**src/rtl/latch_wr_pkg.sv**
```systemverilog
// Shared definitions for the latch write sequencer.
//   state_t        : sequencer FSM states (IDLE, SETUP, PULSE, HOLD)
//   CNT_W          : width of the shared phase counter
//   MAX_DEPTH      : largest supported number of latches
//   MAX_PHASE_CYC  : largest supported SETUP_CYC / HOLD_CYC value
package latch_wr_pkg;

  typedef enum logic [1:0] {
    IDLE  = 2'd0,
    SETUP = 2'd1,
    PULSE = 2'd2,
    HOLD  = 2'd3
  } state_t;

  localparam int CNT_W         = 4;
  localparam int MAX_DEPTH     = 64;
  localparam int MAX_PHASE_CYC = 15;

endpackage

```
**src/rtl/latch_wr_phase_cnt.sv**
```systemverilog
// Loadable down-counter timing the SETUP and HOLD phases.
// Ports:
//   clk      : rising-edge clock
//   rst      : synchronous active-low reset (count -> 0)
//   load     : load load_val this cycle (priority over dec)
//   load_val : value to load
//   dec      : decrement by one
//   zero     : count is zero
module latch_wr_phase_cnt
  import latch_wr_pkg::*;
(
  input  logic             clk,
  input  logic             rst,
  input  logic             load,
  input  logic [CNT_W-1:0] load_val,
  input  logic             dec,
  output logic             zero
);

  logic [CNT_W-1:0] count;

  // Saturating at zero; the FSM reloads on every state entry so this
  // guard only matters if dec were ever held past the end of a phase.
  always_ff @(posedge clk) begin
    if (!rst) begin
      count <= '0;
    end else if (load) begin
      count <= load_val;
    end else if (dec && (count != '0)) begin
      count <= count - 1'b1;
    end
  end

  assign zero = (count == '0);

endmodule

```
**src/rtl/latch_wr_sequencer.sv**
```systemverilog
// Write sequencer for a bank of level-sensitive D-latches. Each accepted
// write presents data on lat_d for SETUP_CYC cycles, pulses exactly one
// lat_en bit for one cycle, then holds lat_d for HOLD_CYC cycles, so the
// latch input never moves while its enable is high.
// Ports:
//   clk      : rising-edge clock
//   rst      : synchronous active-low reset
//   clr_req  : (only with LATCH_WR_SEQ_CLEAR_EN) clear all latches to 0
//   wr_valid : write request
//   wr_ready : sequencer idle and able to accept a write (registered)
//   wr_addr  : target latch index
//   wr_data  : write data
//   lat_en   : one-hot latch enables (registered)
//   lat_d    : shared latch data bus (registered)
//   busy     : sequence in progress
//   err      : one-cycle pulse for an accepted out-of-range address
// Optional feature macro: LATCH_WR_SEQ_CLEAR_EN
module latch_wr_sequencer
  import latch_wr_pkg::*;
#(
  parameter int DEPTH     = 8,
  parameter int WIDTH     = 8,
  parameter int SETUP_CYC = 1,
  parameter int HOLD_CYC  = 1
) (
  input  logic                     clk,
  input  logic                     rst,
`ifdef LATCH_WR_SEQ_CLEAR_EN
  input  logic                     clr_req,
`endif
  input  logic                     wr_valid,
  output logic                     wr_ready,
  input  logic [$clog2(DEPTH)-1:0] wr_addr,
  input  logic [WIDTH-1:0]         wr_data,
  output logic [DEPTH-1:0]         lat_en,
  output logic [WIDTH-1:0]         lat_d,
  output logic                     busy,
  output logic                     err
);

  localparam int               AW       = $clog2(DEPTH);
  localparam logic [AW:0]      DEPTH_W  = (AW+1)'(DEPTH);
  localparam logic [CNT_W-1:0] SETUP_LD = CNT_W'(SETUP_CYC - 1);
  localparam logic [CNT_W-1:0] HOLD_LD  = CNT_W'(HOLD_CYC - 1);

  state_t           state;
  state_t           next_state;
  logic             accept;
  logic             clr_accept;
  logic             cnt_load;
  logic [CNT_W-1:0] cnt_load_val;
  logic             cnt_dec;
  logic             cnt_zero;
  logic [AW-1:0]    addr_q;
  logic             clr_q;
  logic [DEPTH-1:0] pulse_en;

`ifdef LATCH_WR_SEQ_CLEAR_EN
  assign clr_accept = (state == IDLE) && clr_req;
`else
  assign clr_accept = 1'b0;
`endif

  // A clear in the same cycle wins over a write.
  assign accept = (state == IDLE) && wr_valid && !clr_accept;

  latch_wr_phase_cnt u_phase_cnt (
    .clk      (clk),
    .rst      (rst),
    .load     (cnt_load),
    .load_val (cnt_load_val),
    .dec      (cnt_dec),
    .zero     (cnt_zero)
  );

  always_ff @(posedge clk) begin
    if (!rst) begin
      state <= IDLE;
    end else begin
      state <= next_state;
    end
  end

  always_comb begin
    next_state   = state;
    cnt_load     = 1'b0;
    cnt_load_val = SETUP_LD;
    cnt_dec      = 1'b0;
    case (state)
      IDLE: begin
        if (accept || clr_accept) begin
          next_state   = SETUP;
          cnt_load     = 1'b1;
          cnt_load_val = SETUP_LD;
        end
      end
      SETUP: begin
        if (cnt_zero) begin
          next_state = PULSE;
        end else begin
          cnt_dec = 1'b1;
        end
      end
      PULSE: begin
        next_state   = HOLD;
        cnt_load     = 1'b1;
        cnt_load_val = HOLD_LD;
      end
      HOLD: begin
        if (cnt_zero) begin
          next_state = IDLE;
        end else begin
          cnt_dec = 1'b1;
        end
      end
      default: next_state = IDLE;
    endcase
  end

  // Out-of-range addresses decode to no enable at all.
  always_comb begin
    pulse_en = '0;
    if (clr_q) begin
      pulse_en = '1;
    end else if ({1'b0, addr_q} < DEPTH_W) begin
      pulse_en[addr_q] = 1'b1;
    end
  end

  // Outputs are registered off next_state so they line up with the state
  // they describe without any input-to-output combinational path.
  always_ff @(posedge clk) begin
    if (!rst) begin
      wr_ready <= 1'b1;
      busy     <= 1'b0;
      err      <= 1'b0;
      lat_en   <= '0;
      lat_d    <= '0;
      addr_q   <= '0;
      clr_q    <= 1'b0;
    end else begin
      wr_ready <= (next_state == IDLE);
      busy     <= (next_state != IDLE);
      err      <= accept && ({1'b0, wr_addr} >= DEPTH_W);
      lat_en   <= (next_state == PULSE) ? pulse_en : '0;
      if (clr_accept) begin
        addr_q <= '0;
        lat_d  <= '0;
        clr_q  <= 1'b1;
      end else if (accept) begin
        addr_q <= wr_addr;
        lat_d  <= wr_data;
        clr_q  <= 1'b0;
      end
    end
  end

endmodule

```
**config.mk**
```make
export PLATFORM = asap7
export DESIGN_NAME = latch_wr_sequencer
export DESIGN_NICKNAME = d
export VERILOG_FILES = /design/src/rtl/latch_wr_pkg.sv /design/src/rtl/latch_wr_phase_cnt.sv /design/src/rtl/latch_wr_sequencer.sv
export SDC_FILE = /design/constraint.sdc
export NUM_CORES = 1
export LEC_CHECK = 0
export BUFFER_PORTS_ARGS = -buffer_cell BUFx2_ASAP7_75t_R
export CORE_ASPECT_RATIO = 0.7
export CORE_UTILIZATION = 51
export CORNER = BC
export CTS_CLUSTER_DIAMETER = 25
export CTS_CLUSTER_SIZE = 28
export DETAILED_ROUTE_END_ITERATION = 8
export PLACE_DENSITY_LB_ADDON = 0.08
export SLEW_MARGIN = 20
export SYNTH_ARGS = -nofsm -noshare
export SYNTH_HDL_FRONTEND = slang
export SYNTH_SLANG_ARGS = --single-unit
```
**constraint.sdc**
```tcl
# times in ps, capacitances in fF
create_clock -name clk -period 180 [get_ports clk]
set_input_delay 9 -clock clk [delete_from_list [all_inputs] [get_ports clk]]
set_output_delay 9 -clock clk [all_outputs]
set_load 1 [all_outputs]
```
======== Word-level counts from Yosys, hierarchy flattened ========
Cells that the tools add are included.
operators by class
  add/subtract/negate cells ............... 1
  magnitude comparators ................... 2
  equality and inequality tests ........... 4
  multiplexer cells ....................... 10
  bitwise gates (word level) .............. 1
  reduce and logical (&&, ||, !) cells .... 11
operators with widths
  cell                 count
  $pmux 2 s4           1
  $eq 2x2->1 const B   3
  $mux 2               3
  $logic_not 2->1      2
  $logic_not 4->1      1
  $lt 3x4->1 const B   1
  $mux 1               4
  $reduce_bool 4->1    1
  $reduce_or 2->1      2
  $sub 4x1->4 const B  1
  $demux 1 s3          1
  $ge 3x1->1 const B   1
  $logic_and 1x1->1    3
  $eq 2x1->1 const B   1
  $pmux 1 s2           1
  $reduce_and 2->1     1
  $reduce_bool 2->1    1
  $not 1->1            1
word-level totals
  register bits after elaboration ......... 27
  bits of input ports ..................... 14
  output and inout port bits .............. 19
  logic and storage cells ................. 36

======== Depth between registers and ports, before layout ========
Gate-level depths: netlist of the first run.
  word-level depth ........................ 6
  depth in mapped cells ................... 5
  depth with buffers taken out ............ 4

======== Modules after synthesis ========
A second synthesis of the first run with hierarchy kept.
second synthesis, totals
  cells, all modules ...................... 124
  area total of the unflattened synthesis .. 16.271 um^2
modules (own cells, without submodules)
  module              times used  cells an instance  area an instance (um^2)  seq. area each (um^2)
  latch_wr_sequencer  1           99                 12.918                   6.707
  latch_wr_phase_cnt  1           25                 3.353                    1.166

======== Worst setup path before layout of the first run ========
Ideal clock, no wire load.
  path kind ............................... register to register
  from .................................... reg u_phase_cnt.count[2]
  to ...................................... reg lat_en[7]
  library setup time ...................... 14.9 ps
  data arrival time ....................... 140.2 ps
  data required time ...................... 165.1 ps
  setup slack ............................. 24.9 ps
  stages on the path, launching flop included .. 6
  path buffers ............................ 1
  period minus slack after synthesis ...... 155.1 ps
  path through ............................ DFFHQNx1 INVx2 OR5x1 BUFx6f NOR2x2 AND5x1
between the ends
  word-level cells in the longest chain between the ends .. 5
  elaborated cells between the ends (all ways) .. 6
  classes of those cells .................. eq/ne: 1; mux: 3; reduce/logical: 2
ends and longest elaborated chain
  item                          line                                                 RTL
  start: declaration            latch_wr_phase_cnt.sv:20                             logic [CNT_W-1:0] count;
  start signal: assignment      latch_wr_phase_cnt.sv:28                             count <= load_val;
  start signal: assignment      latch_wr_phase_cnt.sv:30                             count <= count - 1'b1;
  $logic_not 4->1 *             latch_wr_phase_cnt.sv:34                             assign zero = (count == '0);
  $mux 2 (on tied branches)     latch_wr_sequencer.sv:110, latch_wr_sequencer.sv:98
  $pmux 2 s4 *                  latch_wr_sequencer.sv:89                             case (state)
  $eq 2x2->1 *                  latch_wr_sequencer.sv:145                            lat_en <= (next_state == PULSE) ? pulse_en : '0;
  $reduce_and 2->1 (no line) *  --
  end signal: assignment        latch_wr_sequencer.sv:145
  end: declaration              latch_wr_sequencer.sv:35                             output logic [DEPTH-1:0] lat_en,
Mark *: on every way between the ends. The rest lies on a longest branch, timed or not.
A chain may end at the register's enable or synchronous reset.

======== Worst setup path after layout of the first run ========
  from .................................... reg u_phase_cnt.count[0]
  to ...................................... reg lat_en[1]
The elaborated chain is that of the path after synthesis.

==> flow_summary.json, run 1 <==
{
  "die_y_um": 6.56,
  "cp-endpoint": "lat_en[1]",
  "setup_ws_ps": 14.9,
  "hpwl_um": 173,
  "maxCapViolations": 0,
  "htree_levels": 1,
  "first_iter_violations": 43,
  "grt_max_degree": 24,
  "area_growth_pct": 34.2,
  "pwr-share-comb_pct": 23.4,
  "cts_setup_buffers": 0,
  "routed-wl-m3_um": 105,
  "clock-sinks": 27,
  "synthDistinctLibCells": 24,
  "io_pins": 33,
  "clkLatencyLatePin_ps": 39,
  "die_x_um": 8.51,
  "status": "completed",
  "ff2ff_setup_slack_ps": 15,
  "register_area_um2": 7.87,
  "power_frac_clock_pct": 28.8,
  "netlist_instances": 113,
  "crit_slowest_cell": "OR5x1",
  "p_per_area_nw_per_um2": 28900,
  "seq_power_share_pct": 47.8,
  "track_usage_pct": 6.06,
  "r2r-end": "lat_en[1]",
  "nets": 182,
  "antenna_cells": 0,
  "worstSetupPathType": "reg -> reg",
  "cts_buffers": 3,
  "fin_crit_sh_pct": 91.7,
  "wl_m4_um": 27,
  "tightest_slew_ps": 74.7,
  "cts_buffer_depth": 2,
  "slew_viol_final": 0,
  "setup_violations": 0,
  "grt_pass1_vias": 1073,
  "synth-seq-cells": 27,
  "cp_max_fo": 6,
  "core-area_um2": 28.0,
  "finalHoldViolations": 0,
  "ant_nets": 0,
  "crit_path_end_kind": "register",
  "netlist_area_um2": 15.1,
  "setup_tns_ps": 0,
  "drc": 0,
  "drt_pre_antenna_iters": 3,
  "yosysSeqAreaShare_pct": 52.0,
  "intPower_uw": 433,
  "dieArea_um2": 55.9,
  "p_leak_uw": 0.0120,
  "reg2reg_from": "u_phase_cnt.count[0]",
  "rsz0062_at_grt": "false",
  "cts_tree": "built",
  "cts_root_buffer": "BUFx2",
  "n_fill_cell": 152,
  "gp_congestion": 0.517,
  "fmax_ghz": 6.06,
  "vias_per_cell": 5.42,
  "cpPeakStageDelay_ps": 49,
  "start_kind": "register",
  "vias": 1078,
  "portBuffers": 31,
  "syn_nets": 127,
  "crit_start": "u_phase_cnt.count[0]",
  "skew_ps": 3.67,
  "row_count": 16,
  "p_sw_uw": 155,
  "cp.required_ps": 209,
  "holdPathStages": 4,
  "layout_min_cycle_time_ps": 165,
  "fin_hold_ws_ps": 8.30,
  "wl_per_cell_um": 1.24,
  "m2Wirelength_um": 98,
  "crit_arrival_ps": 194,
  "multi_input_area_um2": 5.42,
  "max_slew_margin_pct": 76.7,
  "grt_pass1_wl_um": 424,
  "start_util_pct": 54.1,
  "grt_overflow_total": 0,
  "rr_worst_depth": 4,
  "crit_chain": "INVx1 > OR5x1 > NOR2x2 > AND5x1",
  "switching_share_pct": 26.3,
  "drt-total-wl_um": 247,
  "path_clk_slew_ps": 35,
  "ys_warn_count": 1,
  "hold_buffers": 24,
  "hold_class": "in -> reg",
  "cts_resized": 0,
  "pre_cts_ws_ps": 19.3,
  "drive_above_1_share_pct": 52.1,
  "ir_drop_mv": 7.55,
  "syn_area_per_cell_um2": 0.134
}
-- critical path: cells and delay by family (launching register included) --
kind	cells	cell delay, ps
buf+inv	1	11
simple gates	3	95
flops	1	48
-- worst min path at each step --
stage / startpoint / end / slack (ps)
floorplan: rst / lat_en[0] / 14
global placement: wr_data[6] / lat_d[6] / 31
detailed placement: wr_data[2] / lat_d[2] / 32
CTS: wr_valid / state[0] / 8
global route: wr_valid / state[0] / 8
finish: wr_valid / state[0] / 8
-- power by group through the flow --
stage | logic [uW] | registers [uW] | clock network (uW)
after global routing | 145 | 282 | 176
after floorplan | 102 | 289 | 0
after detailed placement | 126 | 289 | 0
after CTS | 138 | 281 | 171
final | 138 | 281 | 169
after global placement | 124 | 289 | 0
-- per-stage QoR --
stage               power, uW  cells  cell area [um^2]  utilization (%)
floorplan                 391    113              15.1                -
global placement          413    171              17.9             64.0
detailed placement        415    171              17.9             64.0
CTS                       589    199              20.3             72.6
global route              603    199              20.3             72.6
finish                    588    199              20.3             72.6
-- cell usage in the layout (no fill, tap or decap), types with 2 or more instances in the layout --
cell and count:
BUFx2 58, OA211x2 11, AND2x2 3, OA21x2 4, INVx1 25, INVx2 2, DFFHQNx1 27, BUFx3 2
AND5x1 8, NAND2x1 13
-- layer usage --
metal,track usage (%),vias to the layer above,share of wire (%)
M5,2.34,0,6.1
M1,-,472,-
M2,12.3,533,40
M7,0,-,0
M3,11.6,56,43
M6,0,0,0
M4,3.70,17,11
-- layout make-up --
type,count,share of cell area (%)
clock buffers,4,3.23
tie cells,1,0.215
repair buffers,57,20.6
flip-flops and latches,27,38.7
inverters,27,5.95
multi-input cells,51,26.7
well taps,32,4.59
-- state kept, by name, indices dropped and copies added, names as in the netlist --
| name | cells |
|---|---|
| lat_en | 8 |
| addr_q | 3 |
| wr_ready | 1 |
| busy | 1 |
| u_phase_cnt.count | 4 |
| state | 2 |
| lat_d | 8 |
-- Yosys cell counts, drive strengths merged --
cell	n	area share, %
TIELO	1	0.29
INV	27	8.0
AND4	2	1.4
AND5	8	6.2
AOI21	1	0.77
AO21	1	0.58
OA211	11	8.5
DFFHQN	27	52
OA21	4	2.7
BUF	7	3.9
XOR2	1	1.1
AND2	3	1.7
AND3	2	1.3
NOR2	1	0.96
OAI21	1	0.77
NAND2	13	7.5
OR5	1	0.77
XNOR2	1	1.1
OR2	1	0.58
-- cells by family (layout without fill, tap and decap cells) --
| kind of cell | after synthesis | in the layout | synth area share [%] |
|---|---|---|---|
| buffers and inverters | 34 | 88 | 11.9 |
| AND/OR/NAND/NOR | 31 | 31 | 20.4 |
| flip-flops | 27 | 27 | 52.0 |
| AO/OA/AOI/OAI | 18 | 18 | 13.3 |
| XOR/XNOR | 2 | 2 | 2.12 |
| other | 1 | 1 | 0.289 |
(Power assumes the default switching activity.)
==> inputs of run 2 (changes only) <==
--- a/config.mk
+++ b/config.mk
@@ -5,9 +5,10 @@
 export SDC_FILE = /design/constraint.sdc
 export NUM_CORES = 1
 export LEC_CHECK = 0
+export ABC_AREA = 1
 export BUFFER_PORTS_ARGS = -buffer_cell BUFx2_ASAP7_75t_R
 export CORE_ASPECT_RATIO = 0.7
-export CORE_UTILIZATION = 51
+export CORE_UTILIZATION = 53
 export CORNER = BC
 export CTS_CLUSTER_DIAMETER = 25
 export CTS_CLUSTER_SIZE = 28
==> flow_summary.json, run 2 <==
{
  "path_clk_slew_ps": 33,
  "cts_tree": "built",
  "ant_nets": 0,
  "core-area_um2": 31.5,
  "slew_viol_final": 0,
  "layout_min_cycle_time_ps": 149,
  "syn_nets": 138,
  "n_fill_cell": 148,
  "grt_pass1_vias": 1108,
  "register_area_um2": 7.87,
  "synth-seq-cells": 27,
  "area_growth_pct": 28.8,
  "ff2ff_setup_slack_ps": 31,
  "stdcell_area_um2": 22.6,
  "status": "completed",
  "syn_area_per_cell_um2": 0.142,
  "synthTopCellsByCount": "DFFHQNx1 (27), INVx1 (27), NOR2x1 (14)",
  "layout_common_cells": "BUFx2 (56), INVx1 (27), DFFHQNx1 (27)",
  "grt_pass1_wl_um": 453,
  "start_util_pct": 55.9,
  "rsz0062_at_grt": "false",
  "vias_per_cell": 5.24,
  "skew_ps": 3.34,
  "crit_chain": "AND2x2 > NAND2x1 > BUFx6f > NOR2x1 > AOI211x1",
  "wl_m4_um": 30,
  "cts_buffers": 3,
  "worstSetupPathType": "reg -> reg",
  "drt-total-wl_um": 268,
  "ir_drop_mv": 5.96,
  "hold_class": "in -> reg",
  "drt_pre_antenna_iters": 2,
  "maxCapViolations": 0,
  "cts_buffer_depth": 2,
  "p_per_area_nw_per_um2": 26400,
  "cpPeakStageDelay_ps": 52,
  "cts_root_buffer": "BUFx2",
  "placedCellCount": 186,
  "start_kind": "register",
  "critPathBufInv": 1,
  "finalHoldViolations": 0,
  "htree_levels": 1,
  "setup_violations": 0,
  "yosys-top-cells-area": "DFFHQNx1 (45%), AOI211x1 (11%), NOR3x1 (7.3%)",
  "row_count": 17,
  "cp_max_fo": 22,
  "routed-wl-m3_um": 125,
  "max_slew_margin_pct": 77.9,
  "top_regs": "lat_d (8), lat_en (8), u_phase_cnt.count (4)",
  "drive_above_1_share_pct": 39.3,
  "die_y_um": 6.82,
  "crit_path_end_kind": "register",
  "cts_resized": 0,
  "hold_buffers": 22,
  "io_pins": 33,
  "cts_setup_buffers": 0,
  "tightest_slew_ps": 70.6,
  "pre_cts_ws_ps": 29.2,
  "dieArea_um2": 60.6,
  "grt_overflow_total": 0,
  "nets": 193,
  "cp.required_ps": 206,
  "ys_warn_count": 1,
  "portBuffers": 31,
  "multi_input_area_um2": 7.83,
  "synth_flop_cell": "DFFHQNx1",
  "yosysTopAreaCell": "DFFHQNx1",
  "synthDistinctLibCells": 22,
  "fin_hold_ws_ps": 2.29,
  "final_cell_count_no_fill": 212,
  "clkLatencyLatePin_ps": 38,
  "yosysSeqAreaShare_pct": 44.8,
  "dpl_cell_area_um2": 20.6,
  "fmax_ghz": 6.71,
  "netlist_area_um2": 17.6,
  "track_usage_pct": 6.07,
  "crit_arrival_ps": 175,
  "crit_family": "flip-flops",
  "die_x_um": 8.88,
  "wl_per_cell_um": 1.26,
  "crit_slowest_cell": "DFFHQNx1",
  "gp_congestion": 0.536,
  "antenna_cells": 0,
  "layout_commonest_cell": "BUFx2",
  "fin_crit_sh_pct": 82.8,
  "setup_ws_ps": 30.9,
  "grt_max_degree": 23,
  "synth_top_area_share_pct": 44.8,
  "vias": 1110,
  "clock-sinks": 27,
  "netlist_instances": 124,
  "drc": 0,
  "async_reset_ff_share_pct": 0,
  "m2Wirelength_um": 104,
  "first_iter_violations": 24,
  "p_leak_uw": 0.0118,
  "hpwl_um": 200,
  "setup_tns_ps": 0
}
[run 2: changes by cell type in the layout (fill, tap and decap cells not counted), sizes merged, moves of 4 or more]
cell	change
OA21	-4
AND5	-8
NOR3	+8
NOR2	+15
AOI211	+11
OA211	-11
[run 2: worst min-delay path, cell delays in order]
cell and delay [ps]:
BUFx2 11, INVx1 22, AOI211x1 11
[run 2: per-stage QoR]
step	utilization, %	total power, uW
4_1_cts	71.9	601
3_5_place_dp	65.4	468
3_3_place_gp	65.4	466
2_1_floorplan	-	435
5_1_grt	71.9	615
6_report	71.9	598
[run 2: cell type report]
| class | instances | share of cell area [%] |
|---|---|---|
| clock buffers | 4 | 2.00 |
| inverters | 29 | 5.99 |
| tie cells | 1 | 0.193 |
| multi-input cells | 62 | 34.6 |
| well taps | 34 | 4.38 |
| repair buffers | 55 | 18.1 |
| flip-flops and latches | 27 | 34.8 |
[run 2: kinds of logic (layout without fill, tap and decap cells)]
logic type | after synthesis | after routing | share of synthesized area, %
DFF | 27 | 27 | 44.8
buffers and inverters | 34 | 88 | 10.4
xor gates and xnor gates | 1 | 1 | 0.912
other | 1 | 1 | 0.249
and+or+nand+nor | 44 | 44 | 28.7
AOI/OAI and AO/OA | 17 | 17 | 14.9
[run 2: final timing paths]
check,from,to,depth (start not counted)
setup / recovery,state[0],lat_d[6],5
hold / removal,rst,lat_d[0],3
setup reg to reg,state[0],lat_d[6],5
hold reg to reg,lat_d[7],lat_d[7],1
[run 2: where the power goes]
group | leakage, uW | internal [uW] | switching (uW)
sequential | 0.00437 | 270 | 26.4
combinational | 0.00710 | 72.0 | 99.7
clock | 0.000359 | 60.9 | 68.6
total | 0.0118 | 403 | 195
[run 2: per-layer routing]
| layer | track usage, % | part of all wire, % |
|---|---|---|
| M7 | 0 | 0 |
| M6 | 0 | 0 |
| M5 | 1.93 | 3.4 |
| M4 | 3.23 | 11 |
| M3 | 13.2 | 47 |
| M2 | 11.3 | 39 |
==> inputs of run 3 (changes only) <==
==> constraint.sdc (replaced) <==
# times in ps, capacitances in fF
create_clock -name clk -period 150 [get_ports clk]
set_input_delay 7.5 -clock clk [delete_from_list [all_inputs] [get_ports clk]]
set_output_delay 7.5 -clock clk [all_outputs]
set_load 1 [all_outputs]
==> flow_summary.json, run 3 (synthesis results as in run 2) <==
{
  "cts_root_buffer": "BUFx2",
  "setup_tns_ps": 0,
  "grt_pass1_vias": 1101,
  "crit_chain": "AND2x2 > NAND2x1 > BUFx6f > NOR2x1 > AOI211x1",
  "crit_family": "flip-flops",
  "drc": 0,
  "fmax_ghz": 6.98,
  "grt_pass1_wl_um": 435,
  "first_iter_violations": 3,
  "fin_crit_sh_pct": 95.5,
  "die_y_um": 6.82,
  "cp.required_ps": 177,
  "ir_drop_mv": 9.14,
  "ant_nets": 0,
  "drive_above_1_share_pct": 41.3,
  "top_regs": "lat_d (8), lat_en (8), u_phase_cnt.count (4)",
  "nets": 199,
  "clkLatencyLatePin_ps": 39,
  "drt-total-wl_um": 249,
  "setup_violations": 0,
  "finalHoldViolations": 0,
  "htree_levels": 1,
  "placedCellCount": 191,
  "crit_path_end_kind": "register",
  "tightest_slew_ps": 40.6,
  "layout_min_cycle_time_ps": 143,
  "io_pins": 33,
  "slew_viol_final": 0,
  "clock-sinks": 27,
  "crit_slowest_cell": "DFFHQNx1",
  "max_slew_margin_pct": 87.3,
  "top_layer": "M5",
  "wl_per_cell_um": 1.14,
  "multi_input_area_um2": 7.83,
  "start_kind": "register",
  "gp_congestion": 0.500,
  "p_leak_uw": 0.0128,
  "start_util_pct": 55.9,
  "dieArea_um2": 60.6,
  "layout_common_cells": "BUFx2 (56), INVx1 (27), DFFHQNx1 (27)",
  "vias": 1087,
  "cts_tree": "built",
  "track_usage_pct": 5.71,
  "area_growth_pct": 33.3,
  "n_fill_cell": 165,
  "skew_ps": 3.96,
  "p_per_area_nw_per_um2": 33300,
  "routed-wl-m3_um": 107,
  "path_clk_slew_ps": 36,
  "hold_class": "in -> reg",
  "grt_overflow_total": 0,
  "layout_commonest_cell": "BUFx2",
  "register_area_um2": 7.87,
  "cp_max_fo": 22,
  "hpwl_um": 197,
  "m2Wirelength_um": 96,
  "crit_arrival_ps": 171,
  "core-area_um2": 31.5,
  "portBuffers": 31,
  "die_x_um": 8.88,
  "cts_buffers": 3,
  "critPathBufInv": 1,
  "wl_m4_um": 32,
  "cpPeakStageDelay_ps": 48,
  "final_cell_count_no_fill": 218,
  "grt_max_degree": 23,
  "worstSetupPathType": "reg -> reg",
  "cts_buffer_depth": 2,
  "maxCapViolations": 0,
  "vias_per_cell": 4.99,
  "drt_pre_antenna_iters": 2,
  "rsz0062_at_grt": "false",
  "antenna_cells": 0,
  "status": "completed",
  "row_count": 17
}
run 3: cell types whose count changed in the layout (fill, tap and decap cells not counted):
cell,before,now
BUFx6f,1,2
BUFx12,1,0
BUFx24,0,1
BUFx3,1,6
run 3: what timing repair did:
| action | CTS | global route |
|---|---|---|
| resized for setup | 0 | 0 |
| hold buffers | 22 | 0 |
| setup endpoints to repair | 0 | 3 |
| setup buffers | 0 | 1 |
| endpoints found under the hold margin | 11 | 0 |
run 3: routing by layer:
layer | up-vias | global-route usage, %
M1 | 494 | -
M2 | 524 | 11.1
M3 | 56 | 11.2
M4 | 13 | 3.78
M5 | 0 | 2.01
M6 | 0 | 0
M7 | - | 0
run 3: worst reg2reg max path: cells and delay by family, from the launching register on:
kind	cells	stage delay (ps)
AOI/OAI and AO/OA	1	12
buffers and inverters	1	21
DFF	1	48
and+or+nand+nor	3	52
run 3: path summary, 6_finish.rpt:
kind / from / to / slack, ps / cells after the start
max reg2reg: state[0] / lat_d[3] / 7 / 5
min reg2reg: lat_d[3] / lat_d[3] / 42 / 1
max: state[0] / lat_d[3] / 7 / 5
min: rst / u_phase_cnt.count[3] / 2 / 4
run 3: cell type report:
type,instances,share of cell area [%]
clock buffers,4,2.80
inverters,29,5.79
tie cells,1,0.187
well taps,34,4.23
flip-flops and latches,27,33.6
multi-input cells,62,33.4
repair buffers,61,20.0
run 3: through the flow:
step	total power, uW	setup slack (ps)	instance area (um^2)	utilization, %	hold WS (ps)
floorplan	522	5.27	17.6	-	11.6
global placement	569	12.7	21.1	67.0	24.1
finish	779	6.78	23.4	74.4	2.38
detailed placement	572	10.1	21.1	67.0	24.6
CTS	780	4.60	23.3	74.2	2.48
global route	800	3.65	23.4	74.4	4.13
run 3: where the power goes:
group          internal [uW]  leakage (uW)  switching [uW]
clock network            117      0.000587            87.6
registers                325       0.00437            24.0
logic                   97.5       0.00788             129
total                    539        0.0128             240
